==> config.mk <==
export PLATFORM = asap7
export DESIGN_NAME = seq_signed_divider
export DESIGN_NICKNAME = d
export VERILOG_FILES = /design/src/rtl/div_pkg.sv /design/src/rtl/div_step.sv /design/src/rtl/seq_signed_divider.sv
export SDC_FILE = /design/constraint.sdc
export NUM_CORES = 1
export LEC_CHECK = 0
export ABC_AREA = 1
export BUFFER_PORTS_ARGS = -buffer_cell BUFx3_ASAP7_75t_R
export CAP_MARGIN = 20
export CORE_ASPECT_RATIO = 0.75
export CORE_MARGIN = 1.5
export CORE_UTILIZATION = 37
export CORNER = BC
export CTS_BUF_LIST = BUFx16f_ASAP7_75t_R
export DETAILED_ROUTE_END_ITERATION = 10
export PLACE_DENSITY_LB_ADDON = 0.05
export SETUP_SLACK_MARGIN = 10.0
export SYNTH_ARGS = -nofsm -noshare
export SYNTH_HDL_FRONTEND = slang
export SYNTH_SLANG_ARGS = --single-unit
==> constraint.sdc <==
# times in ps, capacitances in fF
create_clock -name clk -period 280 [get_ports clk]
set_input_delay 56 -clock clk [delete_from_list [all_inputs] [get_ports clk]]
set_output_delay 56 -clock clk [all_outputs]
set_load 3 [all_outputs]
==> src/rtl/div_pkg.sv <==
// Shared constants and state type for the sequential signed divider.
package div_pkg;

    localparam int DIV_WIDTH = 8;
    localparam int DIV_CNT_W = $clog2(DIV_WIDTH + 1);

    typedef enum logic [1:0] {
        S_IDLE = 2'd0,
        S_RUN  = 2'd1,
        S_FIX  = 2'd2,
        S_DONE = 2'd3
    } div_state_e;

    // Counter width for an arbitrary operand width (holds WIDTH down to 0).
    function automatic int div_cnt_w(input int width);
        return $clog2(width + 1);
    endfunction

endpackage

==> src/rtl/div_step.sv <==
// One restoring-division iteration: shift in the next dividend bit, trial-subtract.
module div_step
    import div_pkg::*;
#(
    parameter int WIDTH = DIV_WIDTH
) (
    input  logic [WIDTH:0]   prem,
    input  logic             bit_in,
    input  logic [WIDTH-1:0] dvs_mag,
    output logic [WIDTH:0]   prem_next,
    output logic             qbit
);

    logic [WIDTH+1:0] shifted;
    logic [WIDTH+1:0] diff;

    always_comb begin
        shifted   = {prem, bit_in};
        diff      = shifted - {2'b00, dvs_mag};
        qbit      = ~diff[WIDTH+1];
        prem_next = qbit ? diff[WIDTH:0] : shifted[WIDTH:0];
    end

endmodule

==> src/rtl/seq_signed_divider.sv <==
// Sequential signed divider: 2*WIDTH / WIDTH restoring division, one quotient bit per clock.
// Optional simulation checker enabled with `define DIV_SELFCHECK_EN.
//
// state | meaning
// IDLE  | waiting for start
// RUN   | one restoring iteration per cycle, WIDTH cycles
// FIX   | apply signs, late overflow check, register results
// DONE  | one-cycle done pulse; a start here is accepted
module seq_signed_divider
    import div_pkg::*;
#(
    parameter int WIDTH = DIV_WIDTH
) (
    input  logic               clk,
    input  logic               rst,
    input  logic               start,
    input  logic [2*WIDTH-1:0] dividend,
    input  logic [WIDTH-1:0]   divisor,
    output logic               busy,
    output logic               done,
    output logic [WIDTH-1:0]   quotient,
    output logic [WIDTH-1:0]   remainder,
    output logic               div_by_zero,
    output logic               overflow
);

    localparam int CW = div_cnt_w(WIDTH);
    localparam logic [WIDTH-1:0] Q_MAX_POS = {1'b0, {(WIDTH-1){1'b1}}};
    localparam logic [WIDTH-1:0] Q_MAX_NEG = {1'b1, {(WIDTH-1){1'b0}}};

    div_state_e state, state_nx;

    logic [CW-1:0]      cnt;
    logic [WIDTH:0]     pr;
    logic [WIDTH-1:0]   lo;
    logic [WIDTH-1:0]   dvs_mag;
    logic [WIDTH-1:0]   dvd_lo;
    logic               sign_q;
    logic               sign_r;

    logic [2*WIDTH-1:0] dvd_mag_in;
    logic [WIDTH-1:0]   dvs_mag_in;
    logic               dvs_zero;
    logic               early_ovf;
    logic               late_ovf;
    logic               accept;
    logic [WIDTH:0]     pr_next;
    logic               qbit;

    always_comb begin
        dvd_mag_in = dividend[2*WIDTH-1] ? -dividend : dividend;
        dvs_mag_in = divisor[WIDTH-1] ? -divisor : divisor;
        dvs_zero   = (divisor == '0);
        early_ovf  = (dvd_mag_in[2*WIDTH-1:WIDTH] >= dvs_mag_in);
        late_ovf   = sign_q ? (lo > Q_MAX_NEG) : (lo > Q_MAX_POS);
    end

    div_step #(.WIDTH(WIDTH)) u_step (
        .prem      (pr),
        .bit_in    (lo[WIDTH-1]),
        .dvs_mag   (dvs_mag),
        .prem_next (pr_next),
        .qbit      (qbit)
    );

    always_ff @(posedge clk) begin
        if (rst) state <= S_IDLE;
        else     state <= state_nx;
    end

    always_comb begin
        state_nx = state;
        busy     = 1'b0;
        done     = 1'b0;
        accept   = 1'b0;
        case (state)
            S_IDLE: begin
                if (start) begin
                    accept   = 1'b1;
                    state_nx = (dvs_zero || early_ovf) ? S_FIX : S_RUN;
                end
            end
            S_RUN: begin
                busy = 1'b1;
                if (cnt == CW'(1)) state_nx = S_FIX;
            end
            S_FIX: begin
                busy     = 1'b1;
                state_nx = S_DONE;
            end
            S_DONE: begin
                done = 1'b1;
                if (start) begin
                    accept   = 1'b1;
                    state_nx = (dvs_zero || early_ovf) ? S_FIX : S_RUN;
                end else begin
                    state_nx = S_IDLE;
                end
            end
            default: state_nx = S_IDLE;
        endcase
    end

    always_ff @(posedge clk) begin
        if (rst) begin
            cnt         <= '0;
            pr          <= '0;
            lo          <= '0;
            dvs_mag     <= '0;
            dvd_lo      <= '0;
            sign_q      <= 1'b0;
            sign_r      <= 1'b0;
            quotient    <= '0;
            remainder   <= '0;
            div_by_zero <= 1'b0;
            overflow    <= 1'b0;
        end else if (accept) begin
            pr          <= {1'b0, dvd_mag_in[2*WIDTH-1:WIDTH]};
            lo          <= dvd_mag_in[WIDTH-1:0];
            dvs_mag     <= dvs_mag_in;
            dvd_lo      <= dividend[WIDTH-1:0];
            sign_q      <= dividend[2*WIDTH-1] ^ divisor[WIDTH-1];
            sign_r      <= dividend[2*WIDTH-1];
            cnt         <= CW'(WIDTH);
            div_by_zero <= dvs_zero;
            overflow    <= !dvs_zero && early_ovf;
        end else if (state == S_RUN) begin
            pr  <= pr_next;
            lo  <= {lo[WIDTH-2:0], qbit};
            cnt <= cnt - CW'(1);
        end else if (state == S_FIX) begin
            if (div_by_zero) begin
                quotient  <= '0;
                remainder <= dvd_lo;
            end else if (overflow || late_ovf) begin
                quotient  <= '0;
                remainder <= '0;
                overflow  <= 1'b1;
            end else begin
                // Remainder magnitude is below |divisor| <= 2^(WIDTH-1), so it fits WIDTH bits.
                quotient  <= sign_q ? -lo : lo;
                remainder <= sign_r ? -pr[WIDTH-1:0] : pr[WIDTH-1:0];
            end
        end
    end

`ifdef DIV_SELFCHECK_EN
    logic [2*WIDTH-1:0] chk_dvd;
    logic [WIDTH-1:0]   chk_dvs;
    longint             chk_q, chk_r, chk_d, chk_n;

    always_ff @(posedge clk) begin
        if (accept) begin
            chk_dvd <= dividend;
            chk_dvs <= divisor;
        end
    end

    always @(posedge clk) begin
        if (!rst && done) begin
            if (busy) $error("done and busy high together");
            if (!div_by_zero && !overflow) begin
                chk_q = longint'($signed(quotient));
                chk_r = longint'($signed(remainder));
                chk_d = longint'($signed(chk_dvs));
                chk_n = longint'($signed(chk_dvd));
                if ((chk_q * chk_d + chk_r != chk_n) ||
                    ((chk_r < 0 ? -chk_r : chk_r) >= (chk_d < 0 ? -chk_d : chk_d)))
                    $error("divider result inconsistent: %0d / %0d -> q=%0d r=%0d",
                           chk_n, chk_d, chk_q, chk_r);
            end
        end
    end
`endif

endmodule

# Yosys cells after proc, flatten, opt, wreduce, memory -nomap -nowiden
# Cells that the tools add are included.
dict set report classes {
  n_addsub 6
  order_cmp 3
  n_eq_ne 8
  n_mux 30
  bitwise 4
  n_reduce_logical 15
}
# cell count
set ops {}
lappend ops {{$mux W8} 11}
lappend ops {{$neg A8 Y8} 3}
lappend ops {{$mux W16} 1}
lappend ops {{$neg A16 Y16} 1}
lappend ops {{$mux W1} 10}
lappend ops {{$sub A10 B8 Y10} 1}
lappend ops {{$mux W9} 1}
lappend ops {{$ge A8 B8 Y1} 1}
lappend ops {{$gt A8 B7 Y1 const B} 1}
lappend ops {{$gt A8 B8 Y1 const B} 1}
lappend ops {{$logic_not A8 Y1} 1}
lappend ops {{$mux W2} 4}
lappend ops {{$mux W4} 2}
lappend ops {{$pmux W2 S4} 1}
lappend ops {{$ne A2 B2 Y1 const B} 3}
lappend ops {{$reduce_bool A2 Y1} 3}
lappend ops {{$reduce_or A2 Y1} 3}
lappend ops {{$eq A2 B2 Y1 const B} 2}
lappend ops {{$eq A4 B1 Y1 const B} 1}
lappend ops {{$reduce_and A4 Y1} 1}
lappend ops {{$sub A4 B1 Y4 const B} 1}
lappend ops {{$not A1 Y1} 3}
lappend ops {{$reduce_and A3 Y1} 1}
lappend ops {{$eq A2 B1 Y1 const B} 1}
lappend ops {{7 further kinds} 8}
dict set report totals {
  reg_bits 59
  wordCells 80
}

# Logic depth before layout (Yosys ltp)
# Gate-level depths: netlist (run 1).
dict set report depth {
  word_depth 8
  depth_mapped 14
  depth_no_buf 14
}

# Cells and area by module
# From an unflattened synthesis (run 1), not the netlist that was laid out.
dict set report unflattened {
  cells_unflattened 611
  hier_area_um2 69.882
}
# mod n_inst cells_per_inst area_each_um2
set modules_own_cells {}
lappend modules_own_cells {seq_signed_divider 1 502 58.087}
lappend modules_own_cells {div_step 1 109 11.795}

# Worst setup path before layout (run 1)
# No wires, ideal clock.
dict set report synth_timing {
  path_type {register -> register}
  start {register lo[7]}
  end {register pr[7]}
  setup_ps 13.9
  arrival_ps 281.8
  required_time_ps 266.1
  path_slack_ps -15.7
  stages_incl_launch_ff 15
  period_less_slack_ps 295.7
  path_cell_list {DFFHQNx1 INVx1 NOR2x1 AO21x1 AO21x1 FAx1 NAND2x2 AOI211x1 OAI21x1 NAND2x2 XOR2x2 BUFx6f OA21x2 NAND2x1 AOI21x1}
}
dict set report synth_between {
  elab_chain_len 4
}
# item line
set synth_rtl {}
lappend synth_rtl {{start, declared} seq_signed_divider.sv:35} ;# logic [WIDTH-1:0] lo;
lappend synth_rtl {{start signal, assigned} seq_signed_divider.sv:119} ;# lo <= dvd_mag_in[WIDTH-1:0];
lappend synth_rtl {{start signal, assigned} seq_signed_divider.sv:129} ;# lo <= {lo[WIDTH-2:0], qbit};
lappend synth_rtl {{$sub A10 B8 Y10} div_step.sv:19} ;# diff = shifted - {2'b00, dvs_mag};
lappend synth_rtl {{$mux W9} div_step.sv:21} ;# prem_next = qbit ? diff[WIDTH:0] : shifted[WIDTH:0];
lappend synth_rtl {{$mux W8} seq_signed_divider.sv:127} ;# end else if (state == S_RUN) begin
lappend synth_rtl {{$mux W8} seq_signed_divider.sv:117} ;# end else if (accept) begin
lappend synth_rtl {{end signal, assigned} seq_signed_divider.sv:118} ;# pr <= {1'b0, dvd_mag_in[2*WIDTH-1:WIDTH]};
lappend synth_rtl {{end signal, assigned} seq_signed_divider.sv:128} ;# pr <= pr_next;
lappend synth_rtl {{end, declared} seq_signed_divider.sv:34} ;# logic [WIDTH:0] pr;
# Every way passes these cells. The select of a mux whose other input is x is not followed.
# A chain may end at the register's enable or synchronous reset.

# Worst setup path in the final report (run 1)
dict set report layout_timing {
  start {register lo[7]}
  end {register lo[0]}
}
dict set report layout_between {
  elab_chain_len 4
}
# item line
set layout_rtl {}
lappend layout_rtl {{$sub A10 B8 Y10} div_step.sv:19}
lappend layout_rtl {{$not A1 Y1} div_step.sv:20} ;# qbit = ~diff[WIDTH+1];
lappend layout_rtl {{$mux W8} seq_signed_divider.sv:127}
lappend layout_rtl {{$mux W8} seq_signed_divider.sv:117}
# Every way passes these cells. The select of a mux whose other input is x is not followed.

==> results of run 1 <==
what timing repair did:
action,4_1_cts,5_1_grt
resized for setup,0,1
cloned,1,0
setup endpoints to repair,7,7
pin swaps,2,12
setup buffers,7,3
power by group:
part | switching, mW | internal, mW | leakage, nW
registers | 0.0580 | 0.436 | 9.65
clock network | 0.163 | 0.329 | 3.46
logic | 0.537 | 0.489 | 37.3
total | 0.759 | 1.25 | 50.4
through the flow:
stage / power [mW] / cell area (um2)
global route: 2.08 / 78.6
floorplan: 1.31 / 67.8
CTS: 2.00 / 78.3
global placement: 1.45 / 74.0
detailed placement: 1.46 / 74.0
finish: 2.01 / 78.6
cells by family (layout without fill, tap and decap cells):
logic type / count (synthesis) / count (layout) / synth area share, %
and+or+nand+nor: 167 / 167 / 23.8
DFF: 59 / 59 / 25.4
AOI/OAI and AO/OA: 195 / 195 / 31.7
xor gates and xnor gates: 39 / 40 / 9.23
adders and majority gates: 2 / 2 / 0.602
buffers and inverters: 122 / 189 / 9.25
flip-flops by register name (all words and copies together) (netlist names):
register,count
cnt,4
div_by_zero,1
dvd_lo,8
dvs_mag,8
lo,8
overflow,1
pr,9
quotient,8
remainder,8
sign_q,1
sign_r,1
state,2
worst register-to-register path, stage by stage (launching register included):
cell                  delay [ps]
DFFHQNx2_ASAP7_75t_R          43
INVx2_ASAP7_75t_R              9
NOR2x1_ASAP7_75t_R             9
AO21x1_ASAP7_75t_R            17
AO21x2_ASAP7_75t_R            20
FAx1_ASAP7_75t_R              29
NAND2x2_ASAP7_75t_R           10
AOI211x1_ASAP7_75t_R          13
OAI21x1_ASAP7_75t_R           13
NAND2x2_ASAP7_75t_R           15
XOR2x2_ASAP7_75t_R            37
BUFx6f_ASAP7_75t_R            17
AO21x1_ASAP7_75t_R            13
AND2x2_ASAP7_75t_R            14
layer usage:
layer  vias to the layer above  share of wire [%]  GRT usage (%)
M7                           -                  0              0
M1                        2039                  -              -
M2                        2762                 48           19.0
M5                           0                1.9           1.46
M6                           0                  0              0
M3                         194                 42           12.6
M4                          36                7.2           2.59
how the worst max path moves through the flow:
stage | startpoint | to | slack, ps | depth (start not counted)
2_1_floorplan | lo[7] | pr[7] | -9 | 14
4_1_cts | lo[7] | pr[5] | 10 | 13
3_3_place_gp | lo[7] | pr[1] | 6 | 13
6_report | lo[7] | lo[0] | 13 | 13
3_5_place_dp | lo[7] | pr[1] | 4 | 13
5_1_grt | lo[7] | lo[0] | 3 | 13
cell type report:
class,count,share of cell area (%)
inverter,99,5.60
timing repair buffer,74,8.31
clock inverter,6,0.445
multi-input combinational,404,56.6
clock buffer,10,4.08
tap,84,3.11
sequential,59,21.9
cell usage after synthesis:
master | n | area, um2
BUFx6f_ASAP7_75t_R | 1 | 0.146
OA21x2_ASAP7_75t_R | 26 | 2.65
AOI21x1_ASAP7_75t_R | 49 | 5.72
INVx2_ASAP7_75t_R | 4 | 0.233
AND3x1_ASAP7_75t_R | 32 | 2.80
NAND2x1_ASAP7_75t_R | 47 | 4.11
FAx1_ASAP7_75t_R | 2 | 0.408
AO21x1_ASAP7_75t_R | 60 | 5.25
OA22x2_ASAP7_75t_R | 1 | 0.146
AO32x1_ASAP7_75t_R | 2 | 0.233
AOI211x1_ASAP7_75t_R | 3 | 0.525
OR3x1_ASAP7_75t_R | 1 | 0.0875
NOR3x1_ASAP7_75t_R | 3 | 0.481
AND2x4_ASAP7_75t_R | 1 | 0.146
XNOR2x2_ASAP7_75t_R | 10 | 1.60
AND2x2_ASAP7_75t_R | 8 | 0.700
OR5x1_ASAP7_75t_R | 1 | 0.117
BUFx2_ASAP7_75t_R | 18 | 1.31
NOR2x1_ASAP7_75t_R | 53 | 4.64
AND4x1_ASAP7_75t_R | 1 | 0.102
BUFx3_ASAP7_75t_R | 1 | 0.0875
XOR2x2_ASAP7_75t_R | 29 | 4.65
BUFx4f_ASAP7_75t_R | 2 | 0.233
NAND2x2_ASAP7_75t_R | 6 | 0.875
AO21x2_ASAP7_75t_R | 1 | 0.102
NAND3x1_ASAP7_75t_R | 6 | 0.962
BUFx4_ASAP7_75t_R | 1 | 0.102
INVx1_ASAP7_75t_R | 95 | 4.16
AO22x1_ASAP7_75t_R | 18 | 2.36
AOI22x1_ASAP7_75t_R | 6 | 0.875
DFFHQNx1_ASAP7_75t_R | 59 | 17.2
AOI221x1_ASAP7_75t_R | 3 | 0.612
OA211x2_ASAP7_75t_R | 1 | 0.117
OR4x1_ASAP7_75t_R | 1 | 0.102
NOR2x2_ASAP7_75t_R | 7 | 1.02
OAI21x1_ASAP7_75t_R | 25 | 2.92
==> results.md, run 1 <==
Worst setup path:
- The register-to-register setup slack is 13 ps.
- At the worst endpoint, the arrival time is 295 ps.
- The category of the worst setup path capture point is a flop.
- The critical path startpoint category is a flop.
- The number of buffers and inverters on the critical path is 2.
- The kind of critical path is flop to flop.
- The cell count of the worst reg-to-reg path is 13.
- The endpoint identified for the worst register-to-register timing path is lo[0].
- The slowest stage cell on the critical path is DFFHQNx2_ASAP7_75t_R.
- STA puts the critical path data required time at 308 ps.
- Walking the worst path, the cells encountered are INVx2, NOR2x1, AO21x1, AO21x2, FAx1, NAND2x2, AOI211x1, OAI21x1, NAND2x2, XOR2x2, BUFx6f, AO21x1, AND2x2.
- In this run the worst path has a maximum fanout of 6.
- The startpoint of the most critical register-to-register path is lo[7].
- In this design, the largest share of critical-path delay is due to compound AO/OA/AOI/OAI gates.
- The peak per-stage delay on the critical path is 43 ps.

Place:
- Summed over all nets, the half-perimeter wirelength after detailed placement is 1.28 mm.
- The pre-CTS worst setup slack is 3.51 ps.
- The number of instances in the placed design is 709.
- The number of buffers inserted by port buffering is 46.
- Routability-driven placement finished with a final weighted congestion of 0.551.

Drt:
- The number of vias after detailed routing is 5031.
- The detail route stage leaves a number of antenna-violating nets equal to 0.
- The number of iterations in the first detailed-routing pass is 3.
- The total length of routed wires is 1.60 mm.
- The length of routed wiring on M2 is 772 um.
- After detailed routing, the number of vias per cell comes to 6.84.
- The average wire per cell in the routed design is 2.17 um.
- The length of routed M3 wiring is 676 um.
- The number of remaining DRC errors is 0.
- The length of routed M4 wiring is 115 um.
- The DRC violation total after the first TritonRoute iteration is 65.

Timing:
- The final-report max-slew violation count is 0.
- The setup clock skew after layout is 4.08 ps.
- The setup TNS is 0 ps.
- Setup slack closes at 12.9 ps.
- Setup repair after global routing could not meet its margin everywhere.
- The peak clock frequency supported by timing is 3740 MHz.
- Setup violations remaining at the end of the flow were counted as 0.
- The tightest hold path in the finished design has a slack of 36.0 ps.
- The share of the clock period used by the worst path after layout is 95.4%.
- The shortest period the worst path allows is 267 ps.
- The slew at the pin closest to its max-slew limit is 111 ps.
- The final hold violation count was 0.
- The worst pin sits at a relative slew slack of 65.4%.

Finish:
- The number of nets in the finished design is 676.
- The library cell used most frequently in the layout, excluding fill and tap cells, is INVx1_ASAP7_75t_R.
- The number of antenna diodes is 0.
- In the final layout, the multi-input gates occupy 44.5 um2.
- The area growth from synthesis to layout is 16.0%.
- The sequential cells in the finished layout cover a total of 17.2 um2.
- The final core utilization is 44.4%.
- For this run, the number of standard cells in the final layout without fillers is 736.
- In the layout the commonest cells are INVx1_ASAP7_75t_R (95), BUFx3_ASAP7_75t_R (73), AO21x1_ASAP7_75t_R (59).
- The post-route netlist has 28.7% of its cells at a drive strength greater than 1.
- After filler insertion, the fill cell instance count of the layout stands at 940.

Synthesis:
- The net count after synthesis is 613.
- The number of synthesized register bits is 59.
- The gate count of the mapped netlist is 584.
- The count of cell types in the netlist is 36.
- The cell area after synthesis is 67.8 um2.
- The sequential share of the synthesized area is 25.4%.
- For this run, the number of Yosys warnings is 1.
- After synthesis, the mean cell area works out to 0.116 um2.

Worst hold path:
- The worst hold path stage count is 2.
- The path with the worst hold slack has its endpoint at dvd_lo[2].
- The worst hold path belongs to the class input pin to flop.
- The worst hold path startpoint is dividend[2].

Die:
- The number of top-level design ports is 47.
- For this configuration, the core starts out at a cell density of 38.3%.
- In this run the core area contains 42 standard-cell rows.
- The die boundary height is 14.7 um.
- The floorplan die area is 274 um2.
- The core footprint is 177 um2.
- In this run the horizontal extent of the chip is 18.6 um.

Global route:
- For this run the aggregate overflow at the end of global routing stands at 0.
- The largest net degree at the start of global routing is 25.
- The global-route wire length before repair is 2.46 mm.
- The via count of the first global-routing pass is 4617.
- The overall global routing resource usage is 7.29%.

Power and ir drop:
- The power density over the cells is 25600 mW/mm2.
- The maximum vdd drop is 0.0104 V.
- For this design the static power due to leakage is 50.4 nW.

Run status:
- The flow ran to the end, and the final reports show no timing, DRC or antenna violations.

CTS:
- After clock tree synthesis, the clock-pin slew on the worst setup and hold paths is 8 ps.
- Clock tree synthesis inserted a total of 9 buffers.
- The H-tree was split into 3 levels.
- TritonCTS built the clock tree.
- At the later pin of the worst-skew pair, clock insertion delay measures 39 ps.
- The clock sink total is 59.
- The count of hold buffers inserted by post-cts repair is 0.
- The maximum clock path buffer count is 2.
- The tree is rooted in a BUFx16f_ASAP7_75t_R.

Job:
- The tool flagged a number of max-cap violations equal to 0.
Power figures use the tool's default switching activity.
==> run 2: changes to the inputs <==
--- a/config.mk
+++ b/config.mk
@@ -8,11 +8,14 @@
 export ABC_AREA = 1
 export BUFFER_PORTS_ARGS = -buffer_cell BUFx3_ASAP7_75t_R
 export CAP_MARGIN = 20
+export CELL_PAD_IN_SITES_DETAIL_PLACEMENT = 1
+export CELL_PAD_IN_SITES_GLOBAL_PLACEMENT = 1
 export CORE_ASPECT_RATIO = 0.75
 export CORE_MARGIN = 1.5
 export CORE_UTILIZATION = 37
 export CORNER = BC
 export CTS_BUF_LIST = BUFx16f_ASAP7_75t_R
+export CTS_CLUSTER_DIAMETER = 15
 export DETAILED_ROUTE_END_ITERATION = 10
 export PLACE_DENSITY_LB_ADDON = 0.05
 export SETUP_SLACK_MARGIN = 10.0
==> run 2 against run 1 <==
Net effect:
- sequential cell count did not move
- sequential share of layout area unchanged
- clock power rose by 2%
==> results.md, run 2 (synthesis gave the netlist of run 1 again) <==
Finish:
- The layout filler cell count is 1196 (+27%).
- The area growth from synthesis to layout came to 16.0% (unchanged).
- The area of all sequential standard cells is 17.2 um2 (unchanged).
- The number of nets in the finished design came to 675 (-0.15%).
- The number of antenna diodes came to 0 (unchanged).
- The share of final-layout standard cells stronger than drive strength 1 came to 28.7% (+0.044 points).
- The register containing the most flip-flops in the final layout is pr.
- The flip-flop count of the largest register, all copies and words added is 9 (unchanged).
- The post-route cell area is 78.6 um2 (unchanged).
- The combined area of the multi-input logic cells came to 44.5 um2 (unchanged).
- The library cell used most frequently in the layout, excluding fill and tap cells, is INVx1_ASAP7_75t_R.
- In the layout the commonest cells are INVx1_ASAP7_75t_R (94), BUFx3_ASAP7_75t_R (72), AO21x1_ASAP7_75t_R (59).

Worst setup path:
- The data required time at the worst endpoint is 303 ps (-5 ps).
- The arrival time of the worst setup path is 290 ps (-5 ps).
- The critical path startpoint category is a flop.
- The peak per-stage delay on the critical path is 43 ps (about the same).
- The endpoint of the worst setup timing path is pr[1].
- The startpoint of the most critical register-to-register path is lo[7].
- The cell that appears most often on the critical path is NAND2x2_ASAP7_75t_R.
- Walking the worst path, the cells encountered are INVx2, NOR2x1, AO21x1, AO21x2, FAx1, NAND2x2, AOI211x1, OAI21x1, NAND2x2, XOR2x2, OA21x2, NAND2x1, AOI21x1.
- The worst setup path is captured at a flop.
- The family with the most delay on the worst path is compound AO/OA/AOI/OAI gates.
- The most critical setup path has its startpoint at lo[7].
- The maximum fanout encountered on the critical timing path is 7 (+1).
- The worst register-to-register path ends at pr[1].
- The total number of cells along the worst setup path is 13 (unchanged).
- The kind of critical path is flop to flop.
- The register-to-register setup slack was 13 ps (about the same).
- The slowest stage cell on the critical path is DFFHQNx2_ASAP7_75t_R.
- The number of buffer and inverter stages on the critical path came to 1 (-1).
- The cell count of the worst reg-to-reg path is 13 (unchanged).

Drt:
- The number of vias after detailed routing was 5008 (-0.46%).
- The number of nets with antenna violations after detailed routing was 0 (unchanged).
- The number of iterations in the first detailed-routing pass is 3 (unchanged).
- The total length of routed wires is 1.66 mm (+3.8%).
- The average wire per cell in the routed design is 2.25 um (+3.9%).
- The detailed-route vias per instance is 6.81 (-0.32%).
- The DRC violation total after the first TritonRoute iteration is 54 (-17%).
- The number of remaining DRC errors came to 0 (unchanged).

CTS:
- The clock sink total is 59 (unchanged).
- The count of H-tree levels built during CTS is 3 (unchanged).
- The total clock buffers created by CTS is 9 (unchanged).
- The clock latency on the worst-skew pair is 39 ps (about the same).
- The count of hold buffers inserted by post-cts repair is 0 (unchanged).
- The maximum clock path buffer count is 2 (unchanged).
- The clock tree root driver cell is BUFx16f_ASAP7_75t_R.
- The clock tree from TritonCTS is built.
- The clock-pin slew of the registers on the worst-case setup and hold paths is 8 ps (about the same).

Place:
- The post-DP HPWL came to 1.33 mm (+3.6%).
- The number of buffers inserted by port buffering is 46 (unchanged).
- The global placer's final weighted congestion is 0.546 (-0.76%).
- The post-detailed-placement cell area is 74.0 um2 (about the same).

Die:
- The die boundary height came to 14.7 um (unchanged).
- The floorplan die area is 274 um2 (unchanged).
- The number of top-level design ports was 47 (unchanged).
- The core footprint is 177 um2 (unchanged).
- The number of cell rows is 42 (unchanged).
- The width of the die came to 18.6 um (unchanged).
- The initial core utilization is 38.3% (unchanged).

Timing:
- The hold slack was 34.6 ps (-1.38 ps).
- The final-report max-slew violation count is 0 (unchanged).
- The final hold violation count was 0 (unchanged).
- The share of the clock period used by the worst path after layout is 95.5% (+0.14 points).
- Setup repair after global routing could not meet its margin everywhere.
- The setup TNS is 0 ps (unchanged).
- The peak clock frequency supported by timing is 3740 MHz (-0.15%).
- The headroom to the max-slew limit was 63.1% (-2.3 points).
- The shortest period the worst path allows was 267 ps (+0.399 ps).
- The slew at the pin closest to its max-slew limit is 118 ps (+7.38 ps).
- The setup clock skew after layout is 4.04 ps (-0.0390 ps).
- The count of final setup violators is 0 (unchanged).

Global route:
- The global-route wire length before repair is 2.57 mm (+4.1%).
- The largest net degree at the start of global routing is 25 (unchanged).
- The via count of the first global-routing pass is 4759 (+3.1%).
- The residual overflow from global routing is 0 (unchanged).
- The overall global routing resource usage was 7.50% (+0.21 points).

Power and ir drop:
- The combinational share of power is 50.6% (-0.4 points).
- The part of the power in the clock network came to 24.9% (+0.4 points).
- The switching power share of the total is 37.9% (+0.23 points).
- The maximum vdd drop is 0.00964 V (-7.6%).
- The power density over the cells is 25700 mW/mm2 (+0.25%).
- The sequential share of power is 24.4% (about the same).
- The static power due to leakage came to 50.4 nW (about the same).
- The switching power is 0.765 mW (+0.85%).
- The internal power of the cells is 1.25 mW (-0.11%).

Worst hold path:
- The tightest min-delay check is of the input pin to flop type.
- The worst hold path startpoint is dividend[2].

Job:
- The count of maximum capacitance violations is 0 (unchanged).

Run status:
- The run finished with clean final reports.
## run 2: changes by cell type in the layout (fill, tap and decap cells not counted), sizes merged
| cell | previous run | this run |
|---|---|---|
| BUF | 84 | 83 |
## run 2: power by group through the flow
stage | combinational, mW | clock, mW | sequential [mW]
2_1_floorplan | 0.821 | 0 | 0.492
3_3_place_gp | 0.957 | 0 | 0.502
3_5_place_dp | 0.962 | 0 | 0.503
4_1_cts | 1.00 | 0.507 | 0.494
5_1_grt | 1.07 | 0.519 | 0.498
6_report | 1.02 | 0.503 | 0.493
## run 2: what timing repair did
action                     4_1_cts  5_1_grt
setup endpoints to repair        7       11
gates cloned                     1        0
setup buffers                    4        6
gates resized for setup          0        1
pin swaps                        2        3
## run 2: how the worst min path moves through the flow
stage | end | slack (ps) | depth (start not counted)
after floorplan | dvd_lo[0] | 42 | 2
after global placement | dvd_lo[0] | 43 | 2
after detailed placement | dvd_lo[0] | 44 | 2
after CTS | dvd_lo[2] | 33 | 2
final | dvd_lo[2] | 35 | 2
after global routing | dvd_lo[2] | 34 | 2
## run 2: layer usage
| metal | part of all wire [%] | track usage [%] | vias to the layer above | routed length, um |
|---|---|---|---|---|
| M1 | - | - | 2037 | - |
| M2 | 51 | 20.0 | 2789 | 840 |
| M3 | 42 | 13.0 | 147 | 695 |
| M4 | 4.8 | 1.88 | 35 | 79 |
| M5 | 2.4 | 1.70 | 0 | 39 |
| M6 | 0 | 0 | 0 | 0 |
| M7 | 0 | 0 | - | 0 |
## run 2: final cells by class
| cell class | instances | area share, % |
|---|---|---|
| Multi-Input combinational cell | 404 | 56.6 |
| Sequential cell | 59 | 21.9 |
| Timing Repair Buffer | 73 | 8.19 |
| Inverter | 99 | 5.60 |
| Clock buffer | 10 | 4.08 |
| Tap cell | 84 | 3.11 |
| Clock inverter | 6 | 0.556 |
## run 2: stage by stage
step,power (mW),utilization [%],cells,setup slack [ps]
2_1_floorplan,1.31,-,584,-8.77
3_3_place_gp,1.46,41.8,708,4.96
3_5_place_dp,1.46,41.8,708,1.41
4_1_cts,2.01,44.2,729,9.08
5_1_grt,2.09,44.4,735,4.57
6_report,2.02,44.4,735,12.5
## run 2: worst reg2reg max path, stage by stage (launching register included)
cell and delay, ps:
DFFHQNx2_ASAP7_75t_R 43, INVx2_ASAP7_75t_R 9, NOR2x1_ASAP7_75t_R 9, AO21x1_ASAP7_75t_R 17, AO21x2_ASAP7_75t_R 20, FAx1_ASAP7_75t_R 28
NAND2x2_ASAP7_75t_R 10, AOI211x1_ASAP7_75t_R 13, OAI21x1_ASAP7_75t_R 14, NAND2x2_ASAP7_75t_R 14, XOR2x2_ASAP7_75t_R 36, OA21x2_ASAP7_75t_R 24
NAND2x1_ASAP7_75t_R 8, AOI21x1_ASAP7_75t_R 10
==> run 3: changes to the inputs <==
--- a/config.mk
+++ b/config.mk
@@ -12,7 +12,7 @@
 export CELL_PAD_IN_SITES_GLOBAL_PLACEMENT = 1
 export CORE_ASPECT_RATIO = 0.75
 export CORE_MARGIN = 1.5
-export CORE_UTILIZATION = 37
+export CORE_UTILIZATION = 43
 export CORNER = BC
 export CTS_BUF_LIST = BUFx16f_ASAP7_75t_R
 export CTS_CLUSTER_DIAMETER = 15
==> constraint.sdc (replaced) <==
# times in ps, capacitances in fF
create_clock -name clk -period 280 [get_ports clk]
set_input_delay 56 -clock clk [delete_from_list [all_inputs] [get_ports clk]]
set_output_delay 56 -clock clk [all_outputs]
set_load 0.5 [all_outputs]
==> run 3 against run 2 <==
Net effect:
- sequential power about the same
- combinational power about the same
- critical endpoint is now pr[4]
- largest power group unchanged
- via count up 1.7%
- largest cell class unchanged
- worst setup slack better by 1.4 ps
- routed wire length down 2.5%
==> results.md, run 3 (synthesis gave the netlist of run 1 again) <==
CTS:
- The clock latency on the worst-skew pair came to 39 ps (about the same).
- The count of H-tree levels built during CTS is 3 (unchanged).
- The clock tree root driver cell is BUFx16f_ASAP7_75t_R.
- The post-cts resize count is 0 (unchanged).
- The maximum clock path buffer count came to 2 (unchanged).
- The clock-pin slew of the registers on the worst-case setup and hold paths is 7 ps (about the same).
- The total clock buffers created by CTS came to 9 (unchanged).
- The clock sink total is 59 (unchanged).
- The clock tree from TritonCTS is built.

Worst setup path:
- The arrival time of the worst setup path was 290 ps (about the same).
- The kind of critical path is flop to flop.
- The cell count of the worst reg-to-reg path is 14 (+1).
- The worst setup path is launched from a flop.
- The data required time at the worst endpoint came to 304 ps (about the same).
- The maximum fanout encountered on the critical timing path came to 7 (unchanged).
- The category of the worst setup path capture point is a flop.
- The register-to-register setup slack came to 14 ps (about the same).

Timing:
- The setup TNS is 0 ps (unchanged).
- The share of the clock period used by the worst path after layout came to 95.0% (-0.49 points).
- The final hold violation count is 0 (unchanged).
- The smallest setup slack after layout was 13.9 ps (+1.37 ps).
- The shortest period the worst path allows is 266 ps (-1.37 ps).
- The final-report max-slew violation count is 0 (unchanged).
- The hold slack is 35.9 ps (+1.32 ps).
- The headroom to the max-slew limit is 64.0% (+0.89 points).
- The setup clock skew after layout is 4.16 ps (+0.126 ps).
- The slew at the pin closest to its max-slew limit is 115 ps (-2.85 ps).
- The peak clock frequency supported by timing was 3760 MHz (+0.52%).
- Setup repair after global routing could not meet its margin everywhere.
- The count of final setup violators was 0 (unchanged).

Run status:
- The run finished with clean final reports.

Finish:
- The share of final-layout standard cells stronger than drive strength 1 is 28.2% (-0.53 points).
- The library cells used most frequently in the layout, excluding fill and tap cells, are INVx1_ASAP7_75t_R (95), BUFx3_ASAP7_75t_R (68), AO21x1_ASAP7_75t_R (59).
- The flip-flop count of the largest register, all copies and words added is 9 (unchanged).
- The final non-filler cell total is 727 (-1.1%).
- The number of nets in the finished design is 673 (-0.30%).
- The area growth from synthesis to layout is 15.6%.
- Counting flops per register, the top entry is pr.
- Leaving out fill and tap cells, the most frequent cell in the layout is INVx1_ASAP7_75t_R.
- The number of antenna diodes came to 0 (unchanged).

Die:
- The number of top-level design ports is 47 (unchanged).
- The core footprint is 152 um2 (-14%).
- The floorplan die area came to 243 um2 (-11%).
- The initial core utilization is 44.5% (+6.2 points).
- The die boundary height is 13.9 um (-5.8%).
- The number of cell rows is 39 (-7.1%).
- The width of the die was 17.5 um (-6.1%).

Place:
- The global placer's final weighted congestion is 0.566 (+3.6%).
- The post-DP HPWL is 1.31 mm (-1.5%).
- The number of buffers inserted by port buffering is 46 (unchanged).
- The pre-CTS worst setup slack is 3.08 ps (+1.67 ps).
- The number of instances in the placed design was 702 (-0.85%).

Power and ir drop:
- The total chip power came to 1.98 mW (-1.8%).
- The static power due to leakage was 50.3 nW (-0.20%).
- The power density over the cells is 25300 mW/mm2 (-1.4%).
- The maximum vdd drop is 0.00766 V (-21%).

Job:
- The count of maximum capacitance violations was 0 (unchanged).

Drt:
- The detailed-route vias per instance is 7.00 (+2.8%).
- The total length of routed wires is 1.61 mm (-2.5%).
- The number of vias after detailed routing is 5092 (+1.7%).
- The number of remaining DRC errors is 0 (unchanged).
- The number of nets with antenna violations after detailed routing is 0 (unchanged).
- The average wire per cell in the routed design is 2.22 um (-1.4%).
- The DRC violation total after the first TritonRoute iteration is 65 (+20%).
- The number of iterations in the first detailed-routing pass came to 3 (unchanged).

Global route:
- The overall global routing resource usage is 8.25% (+0.74 points).
- The global-route wire length before repair was 2.55 mm (-0.82%).
- The via count of the first global-routing pass is 4841 (+1.7%).
- The residual overflow from global routing is 0 (unchanged).
- The largest net degree at the start of global routing is 25 (unchanged).

Worst hold path:
- The worst hold path stage count is 2 (unchanged).
- The class of the tightest hold or removal check is input pin to flop.
==> run 3: cell count changes in the layout (fill, tap and decap cells not counted), sizes merged <==
cell  before  now
BUF       83   81
==> run 3: critical path, cell delays in order (launching register included) <==
cell                  delay (ps)
DFFHQNx2_ASAP7_75t_R          43
INVx2_ASAP7_75t_R              9
NOR2x1_ASAP7_75t_R             9
AO21x1_ASAP7_75t_R            17
AO21x2_ASAP7_75t_R            20
FAx1_ASAP7_75t_R              28
NAND2x2_ASAP7_75t_R           10
AOI211x1_ASAP7_75t_R          13
OAI21x1_ASAP7_75t_R           13
NAND2x2_ASAP7_75t_R           16
XOR2x2_ASAP7_75t_R            32
BUFx6f_ASAP7_75t_R            17
NAND2x1_ASAP7_75t_R            8
NAND2x1_ASAP7_75t_R            8
AOI21x1_ASAP7_75t_R            9
==> run 3: area by class of cell <==
cell class	instances	area, um2
fill	1100	74.1
clock inverter	6	0.350
clock buffer	10	3.21
multi-input combinational	404	44.5
sequential	59	17.2
tap	78	2.27
timing repair buffer	71	6.39
inverter	99	4.40
==> run 3: path summary, 6_finish.rpt <==
path / endpoint / start
worst max-delay path: pr[4] / lo[7]
worst min-delay path: dvd_lo[2] / dividend[2]
worst min register to register: dvd_lo[0] / dvd_lo[0]
worst max register to register: pr[4] / lo[7]
==> run 3: metal layers <==
| metal | routed length (um) | track usage, % | up-vias |
|---|---|---|---|
| M1 | - | - | 2031 |
| M2 | 768 | 21.3 | 2845 |
| M3 | 719 | 14.9 | 179 |
| M4 | 85 | 1.86 | 37 |
| M5 | 40 | 2.16 | 0 |
| M6 | 0 | 0 | 0 |
| M7 | 0 | 0 | - |
==> run 3: timing repair <==
| action | CTS | global route |
|---|---|---|
| setup buffers | 3 | 5 |
| endpoints found under the hold margin | 0 | 0 |
| hold buffers | 0 | 0 |
| setup endpoints to repair | 8 | 11 |
| pin swaps | 3 | 7 |
| cloned | 1 | 0 |
==> run 3: power breakdown <==
part / internal [mW] / leakage (nW) / switching, mW
logic: 0.478 / 37.2 / 0.518
clock network: 0.330 / 3.46 / 0.162
registers: 0.436 / 9.65 / 0.0584
==> run 3: stage by stage <==
stage	util (%)	instance area [um2]
global placement	48.4	73.8
global route	51.4	78.3
CTS	51.1	77.8
floorplan	-	67.8
finish	51.4	78.3
detailed placement	48.4	73.8
